===== config.mk =====
export PLATFORM = asap7
export DESIGN_NAME = result_drain_reader
export DESIGN_NICKNAME = d
export VERILOG_FILES = /design/src/rtl/result_drain_reader_pkg.sv /design/src/rtl/result_drain_reader_beat_mux.sv /design/src/rtl/result_drain_reader.sv
export SDC_FILE = /design/constraint.sdc
export NUM_CORES = 2
export LEC_CHECK = 0
export ABC_AREA = 1
export BUFFER_PORTS_ARGS = -buffer_cell BUFx2_ASAP7_75t_R
export CORE_MARGIN = 3
export CORE_UTILIZATION = 30
export CORNER = TC
export DETAILED_ROUTE_END_ITERATION = 8
export PLACE_DENSITY_LB_ADDON = 0.3
export SYNTH_ARGS = -nofsm -noshare
export SYNTH_HDL_FRONTEND = slang
export SYNTH_HIERARCHICAL = 1
export SYNTH_MINIMUM_KEEP_SIZE = 0
export SYNTH_SLANG_ARGS = --single-unit

===== constraint.sdc =====
# times in ps, capacitances in fF
create_clock -name clk -period 2620 [get_ports clk]
set_input_delay 524 -clock clk [delete_from_list [all_inputs] [get_ports clk]]
set_output_delay 524 -clock clk [all_outputs]
set_load 2 [all_outputs]

===== src/rtl/result_drain_reader_pkg.sv =====
// Shared definitions for the result drain path: FSM encoding and beat geometry helpers.
// Imported by the drain controller and its beat selector.
package result_drain_reader_pkg;

    typedef enum logic [2:0] {
        IDLE   = 3'd0,
        ISSUE  = 3'd1,
        WAIT   = 3'd2,
        STREAM = 3'd3,
        FIN    = 3'd4
    } drain_state_t;

    function automatic int beats_per_row(input int matrix_size, input int lanes_per_beat);
        return matrix_size / lanes_per_beat;
    endfunction

    // A single-beat row still needs a one-bit counter to keep the datapath legal.
    function automatic int beat_cnt_width(input int beats);
        return (beats > 1) ? $clog2(beats) : 1;
    endfunction

    localparam int DEFAULT_MATRIX_SIZE    = 32;
    localparam int DEFAULT_LANES_PER_BEAT = 4;
    localparam int DEFAULT_BEATS          = beats_per_row(DEFAULT_MATRIX_SIZE, DEFAULT_LANES_PER_BEAT);
    localparam int BEAT_CNT_W             = beat_cnt_width(DEFAULT_BEATS);

endpackage


===== src/rtl/result_drain_reader_beat_mux.sv =====
// Combinational beat selector: picks beat k (lanes k*LANES_PER_BEAT upward) from a captured row.
// Lowest-numbered lane of the beat lands in the least significant bits.
module result_beat_mux
    import result_drain_reader_pkg::*;
#(
    parameter int PARTIAL_SUM_BW = 24,
    parameter int MATRIX_SIZE    = 32,
    parameter int LANES_PER_BEAT = 4,
    parameter int BEAT_W         = 3
) (
    input  logic [PARTIAL_SUM_BW*MATRIX_SIZE-1:0]    row,
    input  logic [BEAT_W-1:0]                        beat,
    output logic [PARTIAL_SUM_BW*LANES_PER_BEAT-1:0] beat_data
);

    localparam int BEATS   = beats_per_row(MATRIX_SIZE, LANES_PER_BEAT);
    localparam int BEAT_BW = PARTIAL_SUM_BW * LANES_PER_BEAT;

    always_comb begin
        beat_data = '0;
        for (int k = 0; k < BEATS; k++) begin
            if (beat == BEAT_W'(k)) begin
                beat_data = row[k*BEAT_BW +: BEAT_BW];
            end
        end
    end

endmodule


===== src/rtl/result_drain_reader.sv =====
// Walks the results SRAM from a base address and serializes each row into
// fixed-width beats on a valid/ready stream. Owns the SRAM read port only.
module result_drain_reader
    import result_drain_reader_pkg::*;
#(
    parameter int ADDRESSSIZE    = 10,
    parameter int PARTIAL_SUM_BW = 24,
    parameter int MATRIX_SIZE    = 32,
    parameter int LANES_PER_BEAT = 4
) (
    input  logic                                     clk,
    input  logic                                     rst,
    input  logic                                     start,
    input  logic [ADDRESSSIZE-1:0]                   base_address,
    input  logic [ADDRESSSIZE:0]                     num_rows,
    output logic                                     busy,
    output logic                                     done,
    output logic                                     rd_enable,
    output logic [ADDRESSSIZE-1:0]                   rd_address,
    input  logic [PARTIAL_SUM_BW*MATRIX_SIZE-1:0]    rd_data,
    output logic                                     out_valid,
    input  logic                                     out_ready,
    output logic [PARTIAL_SUM_BW*LANES_PER_BEAT-1:0] out_data,
    output logic                                     out_last
);

    localparam int BEATS  = beats_per_row(MATRIX_SIZE, LANES_PER_BEAT);
    localparam int BEAT_W = beat_cnt_width(BEATS);
    localparam int ROW_W  = PARTIAL_SUM_BW * MATRIX_SIZE;
    localparam logic [BEAT_W-1:0] LAST_BEAT = BEAT_W'(BEATS - 1);

    if ((MATRIX_SIZE % LANES_PER_BEAT) != 0) begin : g_geometry_check
        $error("LANES_PER_BEAT must divide MATRIX_SIZE");
    end

    drain_state_t             state;
    logic [ADDRESSSIZE-1:0]   base_q;
    logic [ADDRESSSIZE:0]     num_rows_q;
    logic [ADDRESSSIZE:0]     row_idx;
    logic                     last_row_q;
    logic [BEAT_W-1:0]        beat;
    logic [ROW_W-1:0]         row_q;

    logic [ADDRESSSIZE:0]     next_row;
    logic [ADDRESSSIZE-1:0]   next_address;
    logic [BEAT_W-1:0]        beat_next;
    logic                     handshake;
    logic                     final_beat;

    // Row addresses wrap modulo 2^ADDRESSSIZE through plain truncating addition.
    assign next_row     = row_idx + (ADDRESSSIZE+1)'(1);
    assign next_address = base_q + next_row[ADDRESSSIZE-1:0];
    assign beat_next    = beat + BEAT_W'(1);
    assign handshake    = out_valid & out_ready;
    assign final_beat   = (beat == LAST_BEAT);

    always_ff @(posedge clk or posedge rst) begin
        if (rst) begin
            state      <= IDLE;
            busy       <= 1'b0;
            done       <= 1'b0;
            rd_enable  <= 1'b0;
            rd_address <= '0;
            out_valid  <= 1'b0;
            out_last   <= 1'b0;
            base_q     <= '0;
            num_rows_q <= '0;
            row_idx    <= '0;
            last_row_q <= 1'b0;
            beat       <= '0;
            row_q      <= '0;
        end else begin
            case (state)
                IDLE: begin
                    if (start) begin
                        busy <= 1'b1;
                        if (num_rows != '0) begin
                            base_q     <= base_address;
                            num_rows_q <= num_rows;
                            row_idx    <= '0;
                            rd_enable  <= 1'b1;
                            rd_address <= base_address;
                            state      <= ISSUE;
                        end else begin
                            done  <= 1'b1;
                            state <= FIN;
                        end
                    end
                end

                ISSUE: begin
                    rd_enable  <= 1'b0;
                    last_row_q <= (next_row == num_rows_q);
                    state      <= WAIT;
                end

                // SRAM data is valid now, one cycle after the read strobe.
                WAIT: begin
                    row_q     <= rd_data;
                    beat      <= '0;
                    out_valid <= 1'b1;
                    out_last  <= last_row_q && (BEATS == 1);
                    state     <= STREAM;
                end

                STREAM: begin
                    if (handshake) begin
                        if (final_beat) begin
                            out_valid <= 1'b0;
                            out_last  <= 1'b0;
                            if (last_row_q) begin
                                done  <= 1'b1;
                                state <= FIN;
                            end else begin
                                row_idx    <= next_row;
                                rd_enable  <= 1'b1;
                                rd_address <= next_address;
                                state      <= ISSUE;
                            end
                        end else begin
                            beat     <= beat_next;
                            out_last <= last_row_q && (beat_next == LAST_BEAT);
                        end
                    end
                end

                FIN: begin
                    done  <= 1'b0;
                    busy  <= 1'b0;
                    state <= IDLE;
                end

                default: begin
                    state     <= IDLE;
                    busy      <= 1'b0;
                    done      <= 1'b0;
                    rd_enable <= 1'b0;
                    out_valid <= 1'b0;
                    out_last  <= 1'b0;
                end
            endcase
        end
    end

    // Beat payload follows the held row and beat counter, so it is stable under backpressure.
    result_beat_mux #(
        .PARTIAL_SUM_BW (PARTIAL_SUM_BW),
        .MATRIX_SIZE    (MATRIX_SIZE),
        .LANES_PER_BEAT (LANES_PER_BEAT),
        .BEAT_W         (BEAT_W)
    ) u_beat_mux (
        .row       (row_q),
        .beat      (beat),
        .beat_data (out_data)
    );

endmodule

==> results.toml <==
[worst_setup_path]
endpoint_kind = "output pin"
reg2regPathDepth = 7
cpMaxStageDelayCell = "DFFASRHQNx1"
r2r-start = "state[0]$_DFFE_PP0P_"
max_stage_delay_ps = 73
path_class = "reg -> out"
cp.arrival_ps = 780
path_max_fanout = 53
crit_top_cell = "BUFx24"
critical_path_required_ps = 2096
reg2reg_slack_ps = 1934
critPathLaunchType = "flop"
cp_cell_sequence = "INVx4 > INVx13 > BUFx24 > BUFx24 > BUFx3 > BUFx10 > BUFx24 > NAND3x1 > NAND2x1 > NOR2x1 > NAND2x1 > BUFx2"
worst_r2r_endpoint = "row_q[440]$_DFFE_PP0P_"

[routing]
drc = 0
wl_per_cell_um = 3.64
wl_m4_um = 3800
wl_m3_um = 9920
final_antenna_net_count = 0
dr.pass1.iters = 6
vias_per_cell = 7.57
wirelength_um = 26300
drt-initial-drc-count = 1186
wl_m2_um = 10200
via_count = 54700

[placed_design]
pre_cts_ws_ps = 1448
place_area_um2 = 802
dp_hpwl_um = 19800
place.port_buffers = 903
finalWeightedCongestion = 0.601

[cts]
cts_tree = "done"
cts_setup_buffers = 0
clock_latency_ps = 95
cts_buffers = 51
cts_sinks = 822
hold_buffers = 0
clock-root-buffer = "BUFx16f"
cts.htree.levels = 2
clk_pin_slew_ps = 15
cts_resized = 0
clockBufferDepth = 3

[timing]
grt_setup_unrepaired = "false"
worstMarginPinSlew_ps = 333
final_hold_viol_count = 0
finalCritPeriodShare_pct = 49.8
setup_viol = 0
fin_ws_ps = 1316
slew-limit-headroom_pct = -4.21
skew_ps = 11.3
slew_viol_final = 41
fin_tns_setup_ps = 0
layout_min_cycle_time_ps = 1304
clock.fmax_mhz = 767

[yosys]
synth.most_common_cell = "INVx1"
synthCells = 5301
ys_async_sr_fraction_pct = 100
ys_types = 35
synthTopCellsByCount = "829 x INVx1, 822 x DFFASRHQNx1, 815 x AO21x1"
synthTopCellsByArea = "DFFASRHQNx1 44%, NAND3x1 13%, AO21x1 10%, AND3x1 9.6%, NAND2x1 8.5%"
ys_ff_latch = 822
netlist.area_leader.share_pct = 43.8
yosysSeqAreaShare_pct = 43.8
ys_warn_count = 33
syn_area_um2 = 711
synth_ff_type = "DFFASRHQNx1"
syn-mean-instance-area_um2 = 0.134
synth_largest_area_cell = "DFFASRHQNx1"

[hold_path]
whs_path_depth = 1
hold-path-endpoint = "rd_address[5]$_DFFE_PP0P_"
holdCritPathClass = "reg -> reg"
min_from = "rd_address[5]$_DFFE_PP0P_"

[die]
chipWidth_um = 54.7
num_io_pins = 904
die_area_um2 = 2990
core_area_um2 = 2350
num_rows = 179
fp.dieH_um = 54.7
start_util_pct = 30.2

[run_status]
violations = "slew limit"
status = "finished, violations left"

[power_and_ir_drop]
power_density_nw_per_um2 = 734
ir_worst_vdd_mv = 0.652
leakage_nw = 654
power.total_mw = 0.612

[final_layout]
insertedDiodeCount = 0
drive_above_1_share_pct = 16.8
area_growth_pct = 17.3
fin_area_um2 = 834
nets = 7534

[global_route]
grt_usage_pct = 10.1
overflow = 0
grt_pass1_vias = 46300
grt_pass1_wl_um = 35300
grt_max_degree = 156

[job]
cap_violations = 0
==> final cells by class <==
class / count / area (µm²)
Clock buffer: 71 / 25.2
Fill cell: 11300 / 1520
Timing Repair Buffer: 977 / 77.6
Tie cell: 822 / 36.0
Inverter: 834 / 36.9
Sequential cell: 822 / 312
Clock inverter: 22 / 2.60
Tap cell: 448 / 13.1
Multi-Input combinational cell: 3230 / 331
==> worst max-delay path, delay by kind of cell, from the launching register on <==
family                 cells  cell delay [ps]
and+or+nand+nor            4              105
buffers and inverters      8              363
DFF                        1               73
==> worst max path at each step <==
stage	from	depth (start not counted)	end
floorplan	rst	1	base_q[0]$_DFFE_PP0P_
global placement	beat[2]$_DFFE_PP0P_	10	out_data[63]
detailed placement	beat[2]$_DFFE_PP0P_	10	out_data[65]
CTS	beat[2]$_DFFE_PP0P_	10	out_data[63]
global route	beat[2]$_DFFE_PP0P_	12	out_data[54]
finish	beat[2]$_DFFE_PP0P_	12	out_data[52]
==> cells in the final DEF (no fill, tap or decap), types with 5 or more instances in the layout <==
cell type,netlist,routed
BUFx2,339,910
INVx1,829,826
DFFASRHQNx1,822,822
TIEHIx1,1,822
AO21x1,815,815
AND3x1,783,783
NAND2x1,691,691
NAND3x1,584,584
NOR2x1,236,235
BUFx24,0,58
BUFx3,57,35
BUFx6f,7,27
XOR2x2,20,20
OAI21x1,18,18
AOI21x1,18,18
AND2x2,14,14
INVx4,2,11
OAI22x1,11,11
INVx3,1,8
NOR2x2,6,7
NAND2x2,7,7
BUFx10,0,7
BUFx8,0,6
BUFx16f,0,5
==> registers in the layout (all words and copies together) (netlist names), 3 cells and up <==
name,cells
row_q,768
rd_address,10
state,3
row_idx,11
beat,3
base_q,10
num_rows_q,11
==> logic make-up after synthesis <==
logic type               after synthesis  share of synthesized area (%)
AO/OA/AOI/OAI                        866                           10.9
other                                  1                        0.00615
adder cells (fa/ha/maj)                3                         0.0861
flip-flops                           822                           43.8
buffers and inverters               1248                           9.65
XOR/XNOR                              25                          0.566
AND/OR/NAND/NOR                     2336                           35.0
==> per-layer routing <==
layer  track usage, %  vias up
M4               4.99      747
M7                  0        -
M6              0.114        6
M5               5.22       26
M1                  -    19000
M3               15.6     4020
M2               24.5    30900
==> stage by stage <==
stage	hold WS (ps)	std cells	utilization [%]
final	56.8	7226	35.5
after global routing	57.8	7226	35.5
after CTS	56.7	7216	35.3
after detailed placement	56.9	7123	34.1
after global placement	57.2	7123	34.1
after floorplan	54.8	6122	-
==> report_power, final <==
part / internal [mW] / leakage, nW / switching, mW
clock: 0.218 / 42.8 / 0.147
combinational: 0.0162 / 494 / 0.0252
sequential: 0.204 / 117 / 0
No activity file was read; power rests on OpenSTA's default activity.
